--- src/rtl/regfile_pkg.sv ---
// Shared sizing defaults and helpers for the register file and its busy scoreboard.
package regfile_pkg;

    localparam int unsigned DEFAULT_BITS_DATA = 32'd32;
    localparam int unsigned DEFAULT_BITS_ADDR = 32'd3;
    localparam int unsigned ZERO_ADDR         = 32'd0;

    function automatic int unsigned numRegs(input int unsigned bitsAddr);
        return 32'd1 << bitsAddr;
    endfunction

endpackage

--- src/rtl/register_scoreboard.sv ---
// Per-register busy bits: set by a reservation, cleared by the matching writeback.
module register_scoreboard
    import regfile_pkg::*;
#(
    parameter int unsigned BITS_ADDR = DEFAULT_BITS_ADDR,
    parameter bit          ZERO_REG  = 1'b1
) (
    input  logic                            clk,
    input  logic                            rstN,
    input  logic                            writeEnable,
    input  logic [BITS_ADDR-1:0]            dirrInput,
    input  logic                            reserveEnable,
    input  logic [BITS_ADDR-1:0]            dirrReserve,
    output logic [numRegs(BITS_ADDR)-1:0]   busyVector
);

    localparam int unsigned NUM_REGS = numRegs(BITS_ADDR);

    logic [NUM_REGS-1:0] busy_r;
    logic [NUM_REGS-1:0] clearMask_s;
    logic [NUM_REGS-1:0] setMask_s;
    logic [NUM_REGS-1:0] nextBusy_s;

    // Decode write/reserve addresses; set is applied after clear so a new producer wins.
    always_comb begin
        clearMask_s = {NUM_REGS{1'b0}};
        setMask_s   = {NUM_REGS{1'b0}};
        for (int unsigned i = 0; i < NUM_REGS; i++) begin
            clearMask_s[i] = writeEnable && (dirrInput == BITS_ADDR'(i));
            setMask_s[i]   = reserveEnable && (dirrReserve == BITS_ADDR'(i))
                             && !(ZERO_REG && (i == ZERO_ADDR));
        end
        nextBusy_s = (busy_r & ~clearMask_s) | setMask_s;
    end

    // Busy state register.
    always_ff @(posedge clk or negedge rstN) begin
        if (!rstN) begin
            busy_r <= {NUM_REGS{1'b0}};
        end else begin
            busy_r <= nextBusy_s;
        end
    end

    assign busyVector = busy_r;

endmodule

--- src/rtl/register_file_sb.sv ---
// Parametrised register file: one write port, two combinational read ports with
// write bypass, optional hard-wired zero register and a busy scoreboard.
module register_file_sb
    import regfile_pkg::*;
#(
    parameter int unsigned BITS_DATA = DEFAULT_BITS_DATA,
    parameter int unsigned BITS_ADDR = DEFAULT_BITS_ADDR,
    parameter bit          ZERO_REG  = 1'b1,
    parameter bit          BYPASS    = 1'b1
) (
    input  logic                            clk,
    input  logic                            rstN,
    input  logic                            writeEnable,
    input  logic [BITS_ADDR-1:0]            dirrInput,
    input  logic [BITS_DATA-1:0]            inputData,
    input  logic [BITS_ADDR-1:0]            dirrOutput1,
    input  logic [BITS_ADDR-1:0]            dirrOutput2,
    output logic [BITS_DATA-1:0]            outputData1,
    output logic [BITS_DATA-1:0]            outputData2,
    output logic                            outputReady1,
    output logic                            outputReady2,
    input  logic                            reserveEnable,
    input  logic [BITS_ADDR-1:0]            dirrReserve,
    output logic [numRegs(BITS_ADDR)-1:0]   busyVector
);

    localparam int unsigned          NUM_REGS = numRegs(BITS_ADDR);
    localparam logic [BITS_ADDR-1:0] zeroAddr = BITS_ADDR'(ZERO_ADDR);

    logic [BITS_DATA-1:0] regArray_r [NUM_REGS];
    logic                 writeAllowed_s;
    logic                 isZero1_s;
    logic                 isZero2_s;
    logic                 hit1_s;
    logic                 hit2_s;

    assign writeAllowed_s = writeEnable && !(ZERO_REG && (dirrInput == zeroAddr));
    assign isZero1_s      = ZERO_REG && (dirrOutput1 == zeroAddr);
    assign isZero2_s      = ZERO_REG && (dirrOutput2 == zeroAddr);
    assign hit1_s         = BYPASS && writeEnable && (dirrInput == dirrOutput1);
    assign hit2_s         = BYPASS && writeEnable && (dirrInput == dirrOutput2);

    // Storage array: one write per cycle, cleared asynchronously.
    always_ff @(posedge clk or negedge rstN) begin
        if (!rstN) begin
            for (int unsigned i = 0; i < NUM_REGS; i++) begin
                regArray_r[i] <= {BITS_DATA{1'b0}};
            end
        end else if (writeAllowed_s) begin
            regArray_r[dirrInput] <= inputData;
        end
    end

    register_scoreboard #(
        .BITS_ADDR (BITS_ADDR),
        .ZERO_REG  (ZERO_REG)
    ) u_scoreboard (
        .clk           (clk),
        .rstN          (rstN),
        .writeEnable   (writeEnable),
        .dirrInput     (dirrInput),
        .reserveEnable (reserveEnable),
        .dirrReserve   (dirrReserve),
        .busyVector    (busyVector)
    );

    // Read port 1; bypass is masked in reset so the port holds 0 there.
    always_comb begin
        outputData1  = {BITS_DATA{1'b0}};
        outputReady1 = 1'b1;
        if (!rstN) begin
            outputData1  = {BITS_DATA{1'b0}};
            outputReady1 = 1'b1;
        end else if (isZero1_s) begin
            outputData1  = {BITS_DATA{1'b0}};
            outputReady1 = 1'b1;
        end else if (hit1_s) begin
            outputData1  = inputData;
            outputReady1 = 1'b1;
        end else begin
            outputData1  = regArray_r[dirrOutput1];
            outputReady1 = !busyVector[dirrOutput1];
        end
    end

    // Read port 2, same priority as port 1.
    always_comb begin
        outputData2  = {BITS_DATA{1'b0}};
        outputReady2 = 1'b1;
        if (!rstN) begin
            outputData2  = {BITS_DATA{1'b0}};
            outputReady2 = 1'b1;
        end else if (isZero2_s) begin
            outputData2  = {BITS_DATA{1'b0}};
            outputReady2 = 1'b1;
        end else if (hit2_s) begin
            outputData2  = inputData;
            outputReady2 = 1'b1;
        end else begin
            outputData2  = regArray_r[dirrOutput2];
            outputReady2 = !busyVector[dirrOutput2];
        end
    end

endmodule
--- config.mk ---
export PLATFORM = asap7
export DESIGN_NAME = register_file_sb
export DESIGN_NICKNAME = d
export VERILOG_FILES = /design/src/rtl/regfile_pkg.sv /design/src/rtl/register_scoreboard.sv /design/src/rtl/register_file_sb.sv
export SDC_FILE = /design/constraint.sdc
export NUM_CORES = 1
export LEC_CHECK = 0
export BUFFER_PORTS_ARGS = -buffer_cell BUFx4_ASAP7_75t_R
export CAP_MARGIN = 20
export CORE_MARGIN = 1.5
export CORE_UTILIZATION = 45
export CORNER = BC
export DETAILED_ROUTE_END_ITERATION = 10
export MAX_ROUTING_LAYER = M5
export PLACE_DENSITY = 0.61
export REMOVE_ABC_BUFFERS = 1
export SLEW_MARGIN = 5
export SYNTH_ARGS = -nofsm -noshare
export SYNTH_HDL_FRONTEND = slang
export SYNTH_SLANG_ARGS = --single-unit
--- constraint.sdc ---
# times in ps, capacitances in fF
create_clock -name clk -period 330 [get_ports clk]
set_input_delay 66 -clock clk [delete_from_list [all_inputs] [get_ports clk]]
set_output_delay 66 -clock clk [all_outputs]
set_load 3 [all_outputs]
# Word-level counts from Yosys, hierarchy flattened
# Cells that the tools add are included.
# word_totals
reg_bits,264
out_inout_bits,74
word_cells,87
# classes
order_cmp,6
n_eq_ne,16
muxes,25
bitwise,6
n_reduce_logical,25
# ops
cell,n
32-bit 2-to-1 mux,11
256-bit bitwise mux,1
32-bit binary-select mux with 3-bit select,2
32-bit demux with 3-bit select,1
"3-bit equality test, second input constant",8
1-bit logical AND,19
"3-bit by 2-bit equality test with 1-bit output, second input constant",4
"4-bit greater-or-equal comparator, second input constant",3
3-bit inverter with 4-bit output,3
3-bit logical NOT,3
8-bit AND,1
"3-bit by 4-bit less-than comparator with 1-bit output, second input constant",2
1-bit 2-to-1 mux,8
8-bit inverter,1
8-bit OR,1
1-bit binary-select mux with 3-bit select,2
"3-bit by 1-bit equality test with 1-bit output, second input constant",2
3-bit equality test,2
"4-bit by 1-bit less-than comparator with 1-bit output, second input constant",1
1-bit logical NOT,3

# Logic depth before layout (Yosys ltp)
# Gate-level depths: netlist of run 1.
# logic_depth
word_depth,7
depth_mapped,7
depth_no_buf,4

# Cells and area by module
# A second synthesis of run 1 with hierarchy kept.
# hier_totals
hier_cells,1602
hier_area_um2,211.016
# modules_own_cells
module,instances,cells_each,area_per_inst_um2
register_file_sb,1,1559,205.286
register_scoreboard,1,43,5.730

# Least setup slack after synthesis of run 1
# OpenSTA, ideal clock, no wires.
# synth_path
kind,input to output
start,input port dirrInput[1]
end,output port outputData1[10]
t_arrival_ps,189.9
path_slack_ps,74.1
stages,6
path_buffers,2
cell_sequence,BUFx6f XNOR2x1 AND4x1 AND3x4 BUFx6f AO32x1
# synth_via
elab_chain_cells,5
# synth_rtl
item,line_no,rtl
start: declaration,register_file_sb.sv:14,"input logic [BITS_ADDR-1:0] dirrInput,"
3-bit equality test,register_file_sb.sv:40,assign hit1_s = BYPASS && writeEnable && (dirrInput == dirrOutput1);
1-bit logical AND,register_file_sb.sv:40,
32-bit 2-to-1 mux,register_file_sb.sv:77,end else if (hit1_s) begin
32-bit 2-to-1 mux,register_file_sb.sv:74,end else if (isZero1_s) begin
32-bit 2-to-1 mux,register_file_sb.sv:71,if (!rstN) begin
end: declaration,register_file_sb.sv:18,"output logic [BITS_DATA-1:0] outputData1,"
# Every way passes these cells.

# Worst setup path after layout of run 1
# layout_path
start,input port dirrOutput2[0]
end,output port outputData2[17]
# layout_via
elab_chain_cells,7
word_cells_on_any_way,10
classes_between,1 x eq/ne; 6 x mux; 1 x bitwise; 2 x reduce/logical
# layout_rtl
item,line_no,rtl
start: declaration,register_file_sb.sv:17,"input logic [BITS_ADDR-1:0] dirrOutput2,"
3-bit inverter with 4-bit output (implied by the code),register_file_sb.sv:100,outputData2 = regArray_r[dirrOutput2];
32-bit binary-select mux with 3-bit select,register_file_sb.sv:100,
32-bit 2-to-1 mux (implied by the code) (2 in a row),register_file_sb.sv:100,
32-bit 2-to-1 mux,register_file_sb.sv:96,end else if (hit2_s) begin
32-bit 2-to-1 mux (*),register_file_sb.sv:93,end else if (isZero2_s) begin
32-bit 2-to-1 mux (*),register_file_sb.sv:90,if (!rstN) begin
end: declaration,register_file_sb.sv:19,"output logic [BITS_DATA-1:0] outputData2,"
# Every way passes the cells marked *; elsewhere a longest branch is shown, timed or not. The select of a mux whose other input is x is not followed.

==> flow_summary.toml, run 1 <==
[cells_and_area]
area_growth_pct = 13.4
antenna_cells = 0
fill_cells = 2433
nets = 1889
drive_gt1_frac = 0.231
final_core_util = 0.518
stdcell_count = 2006

[synth]
synth.distinct_cells = 24
yosysTopAreaCell = "DFFASRHQNx1"
synth_cells = 1553
yosysSeqAreaShare = 0.418
synth-warning-count = 1
synth_top_area_share = 0.418
async_flop_share = 1.00
netlist_area_um2 = 210
yosysMostFrequentCell = "AO21x1"
netlist_top_cells_area = "DFFASRHQNx1, AO21x1, NOR2x1, AND2x2, AO221x1"
synth_commonest_cells = "AO21x1, DFFASRHQNx1, NOR2x1"
synthFlopType = "DFFASRHQNx1"
syn-mean-instance-area_um2 = 0.135
ys_ff_latch = 232

[route]
wl_um = 5740
drc_errors = 0
vias = 16253
drt_iter0_drc = 430
dr.pass1.iters = 4
detail_route.wl_per_cell_um = 2.86
post_drt_via_cell_ratio = 8.10
postRouteAntennaNets = 0

[worst_setup_path]
path_cells = "BUFx4, XNOR2x1, AND4x1, AND3x4, AO32x1, BUFx4"
cp.arrival_ps = 253
worst_r2r_path_depth = 2
required_ps = 264
cp_max_fo = 32
max_stage_delay_ps = 41
endpoint_kind = "output port"
crit_slowest_cell = "AND3x4"
path_class = "in -> out"
start_kind = "input port"
cp_common_cell = "BUFx4"

[die]
core_area_um2 = 461
dieArea_um2 = 606
initial_core_util = 0.456
die-width_um = 24.6
rows = 79
dieHeight_um = 24.6
io_pins = 122

[timing]
timing.final.crit_share = 0.967
hold_violations = 0
worstMarginPinSlew_ps = 322
fmax_ghz = 3.14
setup_viol = 0
final.setup.worst_slack_ps = 11.0
timing.final.max_slew_violations = 13
whs_ps = 23.5
finalCriticalPeriod_ps = 319
finClkSkew_ps = 0
relSlewSlack = -0.00509
grt_setup_unrepaired = "no"

[global_routing]
grt_pass1_wl_um = 8460
grt_pass1_vias = 14075
grt_overflow = 0
grt_max_degree = 112
grt_usage = 0.143

[clocking]
root_buffer = "BUFx8"
holdBufCountCts = 0
cts_resized = 0
cts.htree.levels = 1
cts_setup_buffers = 0
cts_max_path_buffers = 3
cts_num_sinks = 232
cts_tree = "built"
cts_buffers = 15
path_clk_slew_ps = 14
insertion_delay_ps = 64

[pwr]
pwr_density_cell_nw_per_um2 = 14300
ir_worst_vdd_v = 0.00876
p_leak_uw = 0.117

[placed_design]
dp_slack_ps = 17.9
finalWeightedCongestion = 0.625
dp_hpwl_um = 3630
dp_cells = 1982
portBuffers = 121

[flow_run]
maxCapViolations = 0

[worst_hold_path]
holdPathStages = 2
worst_hold_path_type = "in -> reg"

[status]
violations = "slew limit"
outcome = "finished with violations"
==> through the flow <==
| step | instance area (um2) | total power, uW | setup TNS [ps] |
|---|---|---|---|
| after floorplan | 209 | 2280 | -1458 |
| final | 239 | 3400 | 0 |
| after detailed placement | 233 | 2570 | 0 |
| after global routing | 239 | 3500 | 0 |
| after CTS | 239 | 3400 | 0 |
| after global placement | 233 | 2560 | 0 |
==> layout make-up <==
| class | count | area, um2 | share of cell area |
|---|---|---|---|
| Clock inverter | 4 | 0.569 | 0.00238 |
| Clock buffer | 20 | 5.21 | 0.0218 |
| Timing Repair Buffer | 182 | 19.4 | 0.0813 |
| Inverter | 90 | 3.95 | 0.0166 |
| Tie cell | 232 | 10.1 | 0.0425 |
| Tap cell | 158 | 4.61 | 0.0193 |
| Multi-Input combinational cell | 1088 | 107 | 0.447 |
| Sequential cell | 232 | 87.9 | 0.369 |
==> cell families after synthesis <==
group                  share of synthesized area
AO/OA/AOI/OAI                              0.310
other                                   0.000208
buffers and inverters                     0.0746
XOR/XNOR                                 0.00499
AND/OR/NAND/NOR                            0.192
flip-flops                                 0.418
==> critical path, delay by kind of cell <==
family	cells	cell delay (ps)
AOI/OAI and AO/OA	1	29
xor gates and xnor gates	1	22
buffers and inverters	2	43
and+or+nand+nor	2	73
==> registers in the layout (all words and copies together) (netlist names) <==
| register | count |
|---|---|
| u_scoreboard.busyVector | 8 |
| regArray_r | 224 |
==> power breakdown <==
part | switching (uW) | internal, uW | total (uW)
combinational | 538 | 626 | 1160
clock | 395 | 445 | 840
sequential | 198 | 1200 | 1400
==> layer usage <==
layer,vias to the layer above,GRT usage,routed length [um]
M4,92,0.0247,689
M2,9202,0.277,2200
M1,5767,-,-
M6,0,-,0
M5,0,0.0156,106
M3,1192,0.220,2740
M7,-,-,0
==> worst paths after layout <==
path                                       startpoint                          to  slack [ps]
setup reg to reg           u_scoreboard.busyVector[5]  u_scoreboard.busyVector[5]         236
hold reg to reg            u_scoreboard.busyVector[0]  u_scoreboard.busyVector[0]          41
min in group asynchronous                        rstN  u_scoreboard.busyVector[5]          34
max in group asynchronous                        rstN              regArray_r[77]         200
setup / recovery                       dirrOutput2[0]             outputData2[17]          11
hold / removal                         dirrReserve[1]  u_scoreboard.busyVector[7]          23
==> cells in the final DEF, fill, tap and decap left out, drive strengths merged, types with 46 or more instances in the layout <==
cell / instances
INV: 93
AND2: 168
BUF: 202
NOR2: 223
AOI22: 63
AO21: 379
NAND2: 46
AO221: 64
DFFASRHQN: 232
AO32: 71
TIEHI: 232
Note: power is estimated with default switching activity, not from simulation.
==> run 2: changes to the inputs <==
Settings changed: BUFFER_PORTS_ARGS -buffer_cell BUFx4_ASAP7_75t_R to not set, DONT_BUFFER_PORTS set to 1, PLACE_DENSITY 0.61 to 0.58.
==> run 2 against run 1 <==
The run ends with setup timing unresolved. Sequential share of layout area grew 1.9 points. Sequential cell count unchanged. Sequential power hardly changed. Final area shrank 5.0%. Die area unchanged. Critical path depth fell by 1. Critical path type unchanged. Critical endpoint is now outputData2[23]. Largest cell class unchanged.
==> flow_summary.toml, run 2 (synthesized netlist as in run 1, its figures left out) <==
[status]
outcome = "finished with violations"
violations = "setup timing"

[route]
drt_iter0_drc = 473
detail_route.wl_per_cell_um = 3.16
vias = 15955
post_drt_via_cell_ratio = 8.49
dr.pass1.iters = 4
postRouteAntennaNets = 0
drc_errors = 0
wl_um = 5930

[worst_setup_path]
crit_slowest_cell = "OR3x2"
cp.arrival_ps = 280
cp_max_fo = 103
endpoint_kind = "output port"
max_stage_delay_ps = 64
required_ps = 264
start_kind = "input port"
path_class = "in -> out"
path_cells = "OR3x2, NAND2x2, NOR2x2, BUFx2, AO32x1"
r2r_start = "u_scoreboard.busyVector[5]"
crit_start = "dirrOutput2[0]"

[timing]
worstMarginPinSlew_ps = 222
timing.final.max_slew_violations = 0
hold_violations = 0
finalCriticalPeriod_ps = 346
timing.final.crit_share = 1.05
setup_viol = 39
whs_ps = 3.42
relSlewSlack = 0.308
fmax_ghz = 2.89
finClkSkew_ps = 0
final.setup.worst_slack_ps = -16.1

[clocking]
cts.htree.levels = 1
cts_tree = "built"
cts_buffers = 15
cts_max_path_buffers = 3
path_clk_slew_ps = 17
root_buffer = "BUFx8"
insertion_delay_ps = 62
cts_num_sinks = 232

[worst_hold_path]
worst_hold_path_type = "in -> reg"
min_from = "inputData[8]"

[die]
dieArea_um2 = 606
io_pins = 122
die-width_um = 24.6
core_area_um2 = 461
rows = 79
initial_core_util = 0.456
dieHeight_um = 24.6

[global_routing]
grt_overflow = 0
grt_pass1_wl_um = 8340
grt_max_degree = 235
grt_usage = 0.141
grt_pass1_vias = 13782

[pwr]
swShare = 0.324
p_switching_uw = 1060
pwr_density_cell_nw_per_um2 = 14400
p_leak_uw = 0.109
p_int_uw = 2200
p_seq_frac = 0.428
total_power_uw = 3260
p_comb_frac = 0.315
ir_worst_vdd_v = 0.00620
p_clk_frac = 0.257

[cells_and_area]
nets = 1764
antenna_cells = 0
drive_gt1_frac = 0.178
final_common_cell = "AO21x1"
layout_common_cells = "AO21x1, DFFASRHQNx1, TIEHIx1"
final_core_util = 0.492
multiInputGateArea_um2 = 107
area_growth_pct = 7.77
fill_cells = 2413
regMostFlops = "regArray_r"
fin_area_um2 = 227
largest_register_ffs = 224
final-seq-area_um2 = 87.9

[placed_design]
finalWeightedCongestion = 0.618
portBuffers = 0
dp_hpwl_um = 3330
placed_area_um2 = 218
dp_slack_ps = 2.99

[flow_run]
maxCapViolations = 0
==> run 2: cell type report <==
| class | instances | area share |
|---|---|---|
| multi-input combinational | 1091 | 0.474 |
| sequential | 232 | 0.388 |
| tie | 232 | 0.0448 |
| timing repair buffer | 54 | 0.0317 |
| clock buffer | 22 | 0.0237 |
| tap | 158 | 0.0203 |
| inverter | 90 | 0.0174 |
| clock inverter | 1 | 0.000450 |
==> run 2: path summary, 6_finish.rpt <==
path	end	slack, ps	cells after the start
min in group asynchronous	regArray_r[81]	4	1
setup / recovery	outputData2[23]	-16	5
hold / removal	regArray_r[200]	3	1
setup reg to reg	u_scoreboard.busyVector[5]	223	2
max in group asynchronous	regArray_r[169]	251	1
hold reg to reg	u_scoreboard.busyVector[0]	42	1
==> run 2: repair_timing <==
action | 4_1_cts | 5_1_grt
resized for setup | 0 | 10
hold buffers | 3 | 6
hold endpoints to repair | 6 | 21
endpoints found under the setup margin | 0 | 64
setup buffers | 0 | 2
==> run 2: per-layer routing <==
metal / vias up / global-route usage / routed length (um)
M1: 5517 / - / -
M2: 9247 / 0.259 / 2270
M3: 1093 / 0.219 / 2840
M4: 98 / 0.0331 / 690
M5: 0 / 0.0173 / 127
M6: 0 / - / 0
M7: - / - / 0
==> run 2: critical path: cells and delay by family <==
family,cells,cell delay [ps]
simple gates,3,104
compound gates,1,31
buf+inv,1,28
==> run 2: through the flow <==
stage | std cells | TNS (ps)
floorplan | 1642 | -1458
global placement | 1836 | 0
finish | 1880 | -399
CTS | 1862 | 0
detailed placement | 1836 | 0
global route | 1880 | -1.21
==> run 2: power groups by stage <==
stage                     Clock (uW)  Combinational (uW)  Sequential, uW
final                            836                1020            1390
after global routing             874                1070            1410
after CTS                        845                 982            1400
after detailed placement           0                 976            1410
after global placement             0                 971            1410
after floorplan                    0                 893            1390
==> run 3: changes to the inputs <==
Settings changed: SYNTH_HIERARCHICAL set to 1, SYNTH_MINIMUM_KEEP_SIZE set to 0.
==> run 3 against run 2 <==
The flow finishes with violations (hold timing, slew limit, setup timing). Clock power is 3.9% lower. Die area is 0.29% higher. Combinational power hardly changed. Critical path type unchanged. Critical endpoint is now outputData2[29].
==> flow_summary.toml, run 3 <==
[status]
outcome = "finished with violations"
violations = "hold timing, slew limit, setup timing"

[timing]
setup_viol = 2
tns_ps = -0.898
timing.final.max_slew_violations = 18
finalCriticalPeriod_ps = 331
grt_setup_unrepaired = "no"
final.setup.worst_slack_ps = -0.600
relSlewSlack = -0.0304
timing.final.crit_share = 1.00
whs_ps = -0.881
fmax_ghz = 3.02
finClkSkew_ps = 0
hold_violations = 2
worstMarginPinSlew_ps = 330

[route]
detail_route.wl_per_cell_um = 2.91
dr.pass1.iters = 4
postRouteAntennaNets = 0
m2_length_um = 2190
vias = 15777
dr_wl_m3_um = 2690
wl_um = 5620
post_drt_via_cell_ratio = 8.17
drt_iter0_drc = 491
drc_errors = 0
dr.max_layer_used = "M5"
dr_wl_m4_um = 633

[placed_design]
finalWeightedCongestion = 0.612
dp_hpwl_um = 3310
portBuffers = 0

[worst_setup_path]
r2r_start = "u_scoreboard/busyVector[7]"
worst_r2r_path_depth = 2
cp_max_fo = 100
start_kind = "input port"
path_cells = "XNOR2x2, AND4x1, AND3x1, BUFx10, AO32x1"
endpoint_kind = "output port"
crit_slowest_cell = "XNOR2x2"
r2r_setup_slack_ps = 233
required_ps = 264
crit_start = "dirrOutput2[0]"
path_class = "in -> out"
timing.rr.end = "u_scoreboard/busyVector[7]"
max_stage_delay_ps = 38
cp.arrival_ps = 265

[cells_and_area]
largest_register_ffs = 224
drive_gt1_frac = 0.163
multiInputGateArea_um2 = 106
regMostFlops = "regArray_r"
antenna_cells = 0
final_common_cell = "AO21x1"
final-seq-area_um2 = 87.9
area_growth_pct = 7.65
nets = 1815
layout_common_cells = "AO21x1, NOR2x1, DFFASRHQNx1, TIEHIx1, INVx1"
fill_cells = 2392
final_core_util = 0.493

[synth]
synth-warning-count = 33
yosysMostFrequentCell = "AO21x1"
netlist_top_cells_area = "DFFASRHQNx1, AO21x1, NOR2x1, BUFx2, AND2x2"
yosysSeqAreaShare = 0.417
netlist_area_um2 = 211
synth.distinct_cells = 29
ys_ff_latch = 232
synth_commonest_cells = "AO21x1, NOR2x1, DFFASRHQNx1"
synthFlopType = "DFFASRHQNx1"
async_flop_share = 1.00
yosysTopAreaCell = "DFFASRHQNx1"
syn-mean-instance-area_um2 = 0.132
synth_cells = 1602
synth_top_area_share = 0.417

[pwr]
p_seq_frac = 0.438
p_clk_frac = 0.247
p_leak_uw = 0.108
ir_worst_vdd_v = 0.00803
pwr_density_cell_nw_per_um2 = 14300
p_comb_frac = 0.315
p_int_uw = 2180
swShare = 0.329
p_switching_uw = 1070

[global_routing]
grt_overflow = 0
grt_usage = 0.137
grt_max_degree = 230
grt_pass1_vias = 13470
grt_pass1_wl_um = 8140

[clocking]
path_clk_slew_ps = 24
root_buffer = "BUFx8"
cts.htree.levels = 1
cts_tree = "built"
cts_buffers = 15
cts_num_sinks = 232
insertion_delay_ps = 64
cts_max_path_buffers = 3

[die]
dieHeight_um = 24.7
die-width_um = 24.7
core_area_um2 = 461
rows = 79
dieArea_um2 = 608
initial_core_util = 0.458
io_pins = 122

[worst_hold_path]
worst_hold_path_type = "in -> reg"
holdPathStages = 1
hold_end = "regArray_r[217]"
min_from = "inputData[25]"

[flow_run]
maxCapViolations = 0
[run 3: how the worst max path moves through the flow]
| stage | end | slack (ps) | depth (start not counted) |
|---|---|---|---|
| after global routing | outputData2[29] | 0.3 | 5 |
| after CTS | outputData1[1] | 5 | 4 |
| after detailed placement | outputData1[1] | 8 | 4 |
| final | outputData2[29] | -0.6 | 5 |
| after global placement | outputData1[22] | 9 | 4 |
| after floorplan | outputData1[26] | -37 | 5 |
[run 3: area by class of cell]
class,instances,area share
Multi-Input combinational cell,1094,0.469
Sequential cell,232,0.387
Tie cell,232,0.0447
Timing Repair Buffer,64,0.0308
Inverter,128,0.0251
Clock buffer,20,0.0218
Tap cell,158,0.0203
Clock inverter,4,0.00141
[run 3: power groups by stage]
| stage | logic, uW | registers, uW | clock network, uW |
|---|---|---|---|
| 6_report | 1030 | 1420 | 803 |
| 4_1_cts | 990 | 1430 | 814 |
| 3_3_place_gp | 977 | 1440 | 0 |
| 2_1_floorplan | 907 | 1420 | 0 |
| 3_5_place_dp | 984 | 1440 | 0 |
| 5_1_grt | 1070 | 1440 | 842 |
[run 3: timing repair]
action | in CTS | in global routing
setup buffers | 0 | 1
endpoints found under the setup margin | 0 | 61
hold buffers | 4 | 18
hold endpoints to repair | 3 | 33
resized for setup | 0 | 7
[run 3: layer usage]
layer,global-route usage,vias up
M1,-,5634
M2,0.256,9004
M3,0.211,1043
M4,0.0294,96
M5,0.0160,0
M6,-,0
M7,-,-
[run 3: cell families (layout without fill, tap and decap cells)]
logic type | Yosys count | after routing | synth area share
AOI/OAI and AO/OA | 628 | 628 | 0.307
other | 2 | 232 | 0.000415
buffers and inverters | 274 | 216 | 0.0792
xor gates and xnor gates | 6 | 6 | 0.00477
and+or+nand+nor | 460 | 460 | 0.192
DFF | 232 | 232 | 0.417
[run 3: through the flow]
stage                     setup slack, ps  power (uW)  cells  cell area, um2
after floorplan                     -36.8        2320   1686             210
after global placement               8.86        2420   1882             219
after detailed placement             8.35        2430   1882             219
after CTS                            5.05        3230   1910             225
after global routing                0.298        3350   1932             227
final                              -0.600        3250   1932             227
[run 3: worst max-delay path: cells and delay by family]
| family | cells | cell delay [ps] |
|---|---|---|
| and+or+nand+nor | 2 | 47 |
| xor gates and xnor gates | 1 | 38 |
| AOI/OAI and AO/OA | 1 | 35 |
| buffers and inverters | 1 | 22 |
